===== src/rtl/tpu_int_ctrl.sv =====
// tpu_int_ctrl: interrupt controller for the TPU's interrupt sources.
// SYS_CLK   - sole clock, rising edge
// RSTTPU_N  - asynchronous active-low reset
// INT_SRC   - level interrupt lines, a rising edge is an event (bit 0 = timer TPUINT)
// INT_MSK   - 1 = source masked (kept pending, not forwarded)
// INT_ACK   - single-cycle CPU acknowledge of the current request
// MISS_CLR  - synchronous clear of MISS_CNT
// CPU_INTR  - interrupt request to the CPU
// INT_VEC   - index of the source being requested
// PENDING   - registered pending bits
// MISS_CNT  - saturating count of cycles that lost one or more events
module tpu_int_ctrl #(
    parameter int N_SRC = 4,
    parameter int CNT_W = 8
) (
    input  logic                     SYS_CLK,
    input  logic                     RSTTPU_N,
    input  logic [N_SRC-1:0]         INT_SRC,
    input  logic [N_SRC-1:0]         INT_MSK,
    input  logic                     INT_ACK,
    input  logic                     MISS_CLR,
    output logic                     CPU_INTR,
    output logic [$clog2(N_SRC)-1:0] INT_VEC,
    output logic [N_SRC-1:0]         PENDING,
    output logic [CNT_W-1:0]         MISS_CNT
);
    localparam int VW = $clog2(N_SRC);
    localparam logic [1:0] IDLE = 2'd0;
    localparam logic [1:0] REQ  = 2'd1;
    localparam logic [1:0] GAP  = 2'd2;
    logic [1:0]       r_state;
    logic [N_SRC-1:0] r_prev;
    logic [N_SRC-1:0] r_pend;
    logic [VW-1:0]    r_vec;
    logic [CNT_W-1:0] r_cnt;
    logic [N_SRC-1:0] w_evt;
    logic [N_SRC-1:0] w_clr;
    logic [N_SRC-1:0] w_elig;
    logic [VW-1:0]    w_lo;
    logic             w_ack;
    logic             w_miss;
    assign w_evt  = INT_SRC & ~r_prev;
    assign w_ack  = (r_state == REQ) && INT_ACK;
    assign w_clr  = w_ack ? (N_SRC'(1) << r_vec) : '0;
    assign w_elig = r_pend & ~INT_MSK;
    // a same-cycle ack of the bit re-arms it via the set, so it is not a miss
    assign w_miss = |(w_evt & r_pend & ~w_clr);
    always_comb begin
        w_lo = '0;
        for (int i = N_SRC - 1; i >= 0; i--)
            if (w_elig[i]) w_lo = VW'(i);
    end
    always_ff @(posedge SYS_CLK or negedge RSTTPU_N) begin
        if (!RSTTPU_N) begin
            r_state <= IDLE;
            r_prev  <= '0;
            r_pend  <= '0;
            r_vec   <= '0;
            r_cnt   <= '0;
        end else begin
            r_prev <= INT_SRC;
            r_pend <= (r_pend & ~w_clr) | w_evt;
            r_cnt  <= MISS_CLR ? CNT_W'(w_miss) :
                      (w_miss && !(&r_cnt)) ? r_cnt + CNT_W'(1) : r_cnt;
            case (r_state)
                IDLE: if (|w_elig) begin
                    r_vec   <= w_lo;
                    r_state <= REQ;
                end
                REQ:     if (INT_ACK) r_state <= GAP;
                default: r_state <= IDLE;
            endcase
        end
    end
    assign CPU_INTR = (r_state == REQ);
    assign INT_VEC  = r_vec;
    assign PENDING  = r_pend;
    assign MISS_CNT = r_cnt;
endmodule


===== config.mk =====
export PLATFORM = asap7
export DESIGN_NAME = tpu_int_ctrl
export DESIGN_NICKNAME = d
export VERILOG_FILES = /design/src/rtl/tpu_int_ctrl.sv
export SDC_FILE = /design/constraint.sdc
export NUM_CORES = 1
export LEC_CHECK = 0
export BUFFER_PORTS_ARGS = -buffer_cell BUFx2_ASAP7_75t_R
export CAP_MARGIN = 10
export CORE_UTILIZATION = 27
export CORNER = BC
export CTS_CLUSTER_SIZE = 20
export DETAILED_ROUTE_END_ITERATION = 6
export PLACE_DENSITY_LB_ADDON = 0.2
export SKIP_LAST_GASP = 1
export SYNTH_ARGS = -nofsm -noshare
export SYNTH_HDL_FRONTEND = slang
export SYNTH_SLANG_ARGS = --single-unit

===== constraint.sdc =====
# times in ps, capacitances in fF
create_clock -name SYS_CLK -period 270 [get_ports SYS_CLK]
set_input_delay 54 -clock SYS_CLK [delete_from_list [all_inputs] [get_ports SYS_CLK]]
set_output_delay 54 -clock SYS_CLK [all_outputs]
set_load 3 [all_outputs]

==> results.sh, run 1 <==
export IMPL_cts_repair_resize_count=0
export IMPL_groute_usage_overall_pct=4.186
export IMPL_max_freq_mhz=4330
export IMPL_port_buffers=26
export IMPL_fillCellCount=303
export IMPL_yosysSeqAreaShare_pct=48.10
export IMPL_die_span_x_microns=9.640
export IMPL_worst_setup_path_startpoint="r_state[0]"
export IMPL_fin_setup_tns_ps=0
export IMPL_critical_path_reg2reg_endpoint="MISS_CNT[2]"
export IMPL_leakage_uw=0.009351
export IMPL_synth_top_cell_area_share_pct=48.10
export IMPL_maxCapViolCount=0
export IMPL_timing_slew_headroom_pct=78.16
export IMPL_pin_count=27
export IMPL_ys_warnings_count=1
export IMPL_cp_arrival_ps=255
export IMPL_final_seq_area_sq_um=7.582
export IMPL_min_period_over_period_pct=85.53
export IMPL_first_pass_iters=2
export IMPL_dpl_hpwl_microns=234.9
export IMPL_placeable_core_region_sq_um=57.56
export IMPL_start_util_pct=27.38
export IMPL_max_slew_worst_pin_slew_ps=69.89
export IMPL_die_y_microns=9.640
export IMPL_drive_gt1_share_pct=34.19
export IMPL_worst_setup_path_start_kind="register"
export IMPL_cts_hold_buffers=0
export IMPL_syn2layout_area_growth_pct=28.58
export IMPL_reg2reg_from="r_state[0]"
export IMPL_grt_setup_unrepaired="false"
export IMPL_detail_route_antenna_nets=0
export IMPL_multiInputGateArea_sq_um=6.926
export IMPL_synth_area_leader_cell="DFFASRHQNx1"
export IMPL_power_dens_cells_mw_per_mm2=20630
export IMPL_yosys_top_cells_area="DFFASRHQNx1 (48%), NAND2x1 (5.6%), NOR3x1 (5.1%)"
export IMPL_outcome="finished clean"
export IMPL_timing_final_hold_violations=0
export IMPL_place_worst_setup_slack_ps=36.74
export IMPL_cts_root_buf="BUFx2"
export IMPL_finClkSkew_ps=2.771
export IMPL_m4RoutedLength_microns=18
export IMPL_htree_num_levels=1
export IMPL_routed_length_on_m3_microns=134
export IMPL_worstSetupPathType="reg -> reg"
export IMPL_routed_via_density=5.460
export IMPL_antenna_diode_count=0
export IMPL_overall_power_of_the_completed_layout_uw=418.2
export IMPL_first_global_vias=1088
export IMPL_post_synth_instance_area_sq_um=15.76
export IMPL_tritoncts_clock_tree="done"
export IMPL_synth_avg_cell_area_sq_um=0.1473
export IMPL_initial_drt_markers=15
export IMPL_synthDistinctLibCells=32
export IMPL_path_max_fanout=14
export IMPL_setup_reg_to_reg_worst_slack_ps=39
export IMPL_cts_clk_slew_worst_paths_ps=28
export IMPL_post_synth_inst_count=107
export IMPL_timing_final_setup_violations=0
export IMPL_clock_latency_on_the_worst_skew_pair_ps=35
export IMPL_grt_max_degree=21
export IMPL_tritoncts_num_buffers=3
export IMPL_route_final_wire_length_microns=295
export IMPL_util_after_layout_pct=35.21
export IMPL_clock_tree_buffer_depth=2
export IMPL_class_of_the_most_critical_hold_timing_path="in -> reg"
export IMPL_min_clock_period_post_route_ps=230.9
export IMPL_drc=0
export IMPL_ys_ff_latch=20
export IMPL_num_rows=28
export IMPL_globalRouteOverflowTotal=0
export IMPL_timing_critical_path_required_ps=294
export IMPL_setup_ws_ps=39.07
export IMPL_postCtsSetupRepairBufs=0
export IMPL_die_area_sq_um=92.93
export IMPL_num_vias=1152
export IMPL_depth_of_the_worst_register_to_register_path=6
export IMPL_avgRoutedWirePerCell_microns=1.398
export IMPL_m2Wirelength_microns=120
export IMPL_worst_ir_drop_vdd_mv=2.917
export IMPL_final_max_slew_violation_count=0
export IMPL_gp_routability_congestion=0.4991
export IMPL_endpoint="MISS_CNT[2]"
export IMPL_nNetsFinal=168
export IMPL_grt_first_pass_wirelength_microns=489
export IMPL_worstSetupEndpointType="register"
export IMPL_cts_num_sinks=20
==> through the flow <==
stage / instances / hold slack [ps] / area (sq um)
2_1_floorplan: 126 / 37.10 / 16.59
3_3_place_gp: 207 / 44.47 / 19.97
3_5_place_dp: 207 / 44.82 / 19.97
4_1_cts: 211 / 14.40 / 20.27
5_1_grt: 211 / 12.53 / 20.27
6_report: 211 / 15.30 / 20.27
==> power breakdown <==
part           switching (uW)  leakage, uW  internal (uW)
Sequential               40.3      0.00228            132
Clock                    38.6     0.000179           17.3
Combinational             104      0.00689           85.5
==> registers in the layout, indices dropped and copies added (netlist names) <==
signal	count
PENDING	4
r_prev	4
MISS_CNT	8
INT_VEC	2
r_state	2
==> synthesized netlist by cell type <==
library cell	n
OR3x1	2
OA21x2	4
DFFASRHQNx1	20
AOI21x1	1
NOR3x1	5
AND3x2	4
INVx3	1
OR5x1	1
BUFx6f	1
INVx2	2
OR4x2	1
AO22x1	1
AND2x2	2
AO21x1	6
AND3x1	3
TIEHIx1	1
NOR2x1	2
INVx1	18
NAND2x2	2
INVx4	1
OAI21x1	4
AO21x2	1
NAND2x1	10
AND5x1	2
AOI211x1	1
OR2x2	2
OA22x2	1
AND5x2	1
AO32x1	1
AND4x1	4
OR3x4	1
OR4x1	1
==> worst min path at each step <==
stage,to,cells after the start,from
2_1_floorplan,INT_VEC[0],0,RSTTPU_N
3_3_place_gp,PENDING[2],1,PENDING[2]
3_5_place_dp,PENDING[2],1,PENDING[2]
4_1_cts,r_prev[1],1,INT_SRC[1]
5_1_grt,r_prev[1],1,INT_SRC[1]
6_report,r_prev[0],1,INT_SRC[0]
==> cell usage in the layout (no fill, tap or decap), drive strengths merged <==
| cell | n |
|---|---|
| INV | 23 |
| AND3 | 7 |
| OA22 | 1 |
| OR4 | 2 |
| AND5 | 3 |
| OR3 | 3 |
| DFFASRHQN | 20 |
| AO22 | 1 |
| AOI21 | 1 |
| NOR2 | 2 |
| AO21 | 7 |
| OAI21 | 4 |
| AO32 | 1 |
| OR2 | 2 |
| BUF | 29 |
| NOR3 | 5 |
| OR5 | 1 |
| AOI211 | 1 |
| OA21 | 4 |
| AND4 | 4 |
| TIEHI | 20 |
| NAND2 | 12 |
| AND2 | 2 |
==> critical path, cell delays in order (launching register included) <==
cell and delay, ps:
DFFASRHQNx1 60, INVx4 12, AND5x1 36, NOR3x1 15
OR4x2 52, NAND2x1 18, AND3x2 22
==> layout make-up <==
cell class	instances	share of cell area [%]
clock buffer	3	1.079
clock inverter	1	0.3597
inverter	22	5.252
multi-input combinational	63	34.17
sequential	20	37.41
tap	56	8.058
tie	20	4.317
timing repair buffer	26	9.353
==> kinds of logic after synthesis <==
kind of cell	share of synthesized area (%)
buffers and inverters	7.678
AOI/OAI and AO/OA	13.88
other	0.2775
DFF	48.10
and+or+nand+nor	30.06
==> layer usage <==
metal | track usage (%) | up-vias | part of all wire [%]
M7 | 0 | - | 0
M1 | - | 436 | -
M2 | 9.347 | 628 | 41
M4 | 1.406 | 23 | 6.1
M6 | 0 | 0 | 0
M3 | 7.821 | 65 | 45
M5 | 1.987 | 0 | 7.1
(Power assumes the default switching activity.)
==> run 2, diff against run 1 <==
--- a/config.mk
+++ b/config.mk
@@ -7,11 +7,12 @@
 export LEC_CHECK = 0
 export BUFFER_PORTS_ARGS = -buffer_cell BUFx2_ASAP7_75t_R
 export CAP_MARGIN = 10
-export CORE_UTILIZATION = 27
+export CORE_UTILIZATION = 32
 export CORNER = BC
 export CTS_CLUSTER_SIZE = 20
 export DETAILED_ROUTE_END_ITERATION = 6
 export PLACE_DENSITY_LB_ADDON = 0.2
+export SETUP_SLACK_MARGIN = 10.0
 export SKIP_LAST_GASP = 1
 export SYNTH_ARGS = -nofsm -noshare
 export SYNTH_HDL_FRONTEND = slang
==> run 2 against run 1 <==
  * Maximum frequency is 0.82% lower
  * Register-to-register slack lost 2 ps
  * Die area shrank 12%
  * Global-route usage up 0.54 points
  * Total power down 1.7%
  * Core utilization is 7.4 points higher
  * Worst hold slack better by 2.7 ps
  * Final area down 1.2%
  * First-iteration DRC count grew 33%
  * Clock power is 16% lower
  * Non-clock buffer count stayed put
  * Wire length is 1.0% higher
  * Highest routed layer unchanged
==> results.sh, run 2 (synthesis gave the netlist of run 1 again) <==
export IMPL_layoutNonFillerInstCount=204
export IMPL_worst_setup_path_start_kind="register"
export IMPL_worstSetupEndpointType="register"
export IMPL_gp_routability_congestion=0.5008
export IMPL_antenna_diode_count=0
export IMPL_worst_ir_drop_vdd_mv=4.609
export IMPL_class_of_the_most_critical_hold_timing_path="in -> reg"
export IMPL_leakage_uw=0.009302
export IMPL_most_common_library_cell_in_the_layout_ignoring_fill_and_taps="BUFx2"
export IMPL_max_slew_worst_pin_slew_ps=66.15
export IMPL_timing_final_hold_violations=0
export IMPL_grt_setup_unrepaired="false"
export IMPL_path_max_fanout=14
export IMPL_grt_max_degree=21
export IMPL_timing_final_setup_violations=0
export IMPL_die_y_microns=9.018
export IMPL_tritoncts_num_buffers=3
export IMPL_route_final_wire_length_microns=298
export IMPL_power_dens_cells_mw_per_mm2=20520
export IMPL_routed_length_on_m3_microns=134
export IMPL_detail_route_antenna_nets=0
export IMPL_globalRouteOverflowTotal=0
export IMPL_timing_slew_headroom_pct=79.33
export IMPL_grt_first_pass_wirelength_microns=475
export IMPL_post_place_cells=201
export IMPL_avgRoutedWirePerCell_microns=1.461
export IMPL_tritoncts_clock_tree="done"
export IMPL_placeable_core_region_sq_um=47.02
export IMPL_groute_usage_overall_pct=4.729
export IMPL_min_clock_period_post_route_ps=232.8
export IMPL_htree_num_levels=1
export IMPL_clock_tree_buffer_depth=2
export IMPL_most_common_layout_cells="BUFx2 (29), DFFASRHQNx1 (20), TIEHIx1 (20)"
export IMPL_clock_latency_on_the_worst_skew_pair_ps=34
export IMPL_cts_repair_resize_count=0
export IMPL_start_util_pct=33.52
export IMPL_m2Wirelength_microns=123
export IMPL_min_period_over_period_pct=86.24
export IMPL_drc=0
export IMPL_finClkSkew_ps=2.888
export IMPL_fin_hold_ws_ps=18.00
export IMPL_cts_root_buf="BUFx2"
export IMPL_m4RoutedLength_microns=29
export IMPL_postCtsSetupRepairBufs=0
export IMPL_initial_drt_markers=20
export IMPL_fin_setup_tns_ps=0
export IMPL_max_freq_mhz=4295
export IMPL_port_buffers=26
export IMPL_maxCapViolCount=0
export IMPL_num_vias=1126
export IMPL_cts_num_sinks=20
export IMPL_cp_arrival_ps=254
export IMPL_pin_count=27
export IMPL_routed_via_density=5.520
export IMPL_worstSetupPathType="reg -> reg"
export IMPL_final_max_slew_violation_count=0
export IMPL_dpl_hpwl_microns=236.1
export IMPL_nNetsFinal=168
export IMPL_first_pass_iters=2
export IMPL_die_area_sq_um=81.32
export IMPL_outcome="finished clean"
export IMPL_cts_clk_slew_worst_paths_ps=24
export IMPL_cts_hold_buffers=0
export IMPL_syn2layout_area_growth_pct=27.01
export IMPL_drive_gt1_share_pct=33.77
export IMPL_first_global_vias=1074
export IMPL_num_rows=25
export IMPL_die_span_x_microns=9.018
export IMPL_timing_critical_path_required_ps=291
export IMPL_largest_register_ff_count=8
## run 2: cell count changes in the layout (fill, tap and decap cells not counted)
cell and delta:
INVx3 -1
## run 2: worst paths after layout
kind                       startpoint          end  slack, ps  cells past startpoint
setup reg to reg           r_state[0]  MISS_CNT[1]         37                      6
min in group asynchronous    RSTTPU_N    r_prev[2]         26                      1
setup / recovery           r_state[0]  MISS_CNT[1]         37                      6
hold / removal             INT_SRC[0]    r_prev[0]         18                      1
hold reg to reg            PENDING[2]   PENDING[2]         44                      1
max in group asynchronous    RSTTPU_N  MISS_CNT[3]        229                      1
## run 2: cell type report
cell class / count / area (sq um)
repair buffers: 26 / 1.895
multi-input cells: 63 / 6.926
flip-flops and latches: 20 / 7.582
fillers: 254 / 27.00
inverters: 22 / 1.064
tie cells: 20 / 0.8748
clock buffers: 3 / 0.2187
well taps: 50 / 1.458
## run 2: per-layer routing
metal  up-vias  part of all wire (%)  global-route usage [%]
M1         435                     -                       -
M2         626                    41                   10.32
M3          54                    45                   8.949
M4          11                   9.7                   2.083
M5           0                   3.4                   1.854
M6           0                     0                       0
M7           -                     0                       0
## run 2: per-stage QoR
step / worst slack (ps) / total power [uW] / instance area [sq um] / utilization (%)
after CTS: 38.76 / 413.1 / 20.02 / 42.57
after floorplan: 55.97 / 322.5 / 16.59 / -
after global placement: 38.70 / 365.2 / 19.80 / 42.11
final: 37.15 / 410.9 / 20.02 / 42.57
after global routing: 32.52 / 425.2 / 20.02 / 42.57
after detailed placement: 35.98 / 367.5 / 19.80 / 42.11
## run 2: worst max-delay path, stage by stage, from the launching register on
cell and delay [ps]:
DFFASRHQNx1 60, INVx4 12, AND5x1 37, NOR3x1 15, OR4x2 52, NAND2x1 18
AND3x2 22
## run 2: power by group
| part | leakage (uW) | internal [uW] | switching (uW) |
|---|---|---|---|
| clock | 0.000130 | 15.2 | 31.6 |
| sequential | 0.00228 | 132 | 40.5 |
| combinational | 0.00689 | 85.5 | 106 |
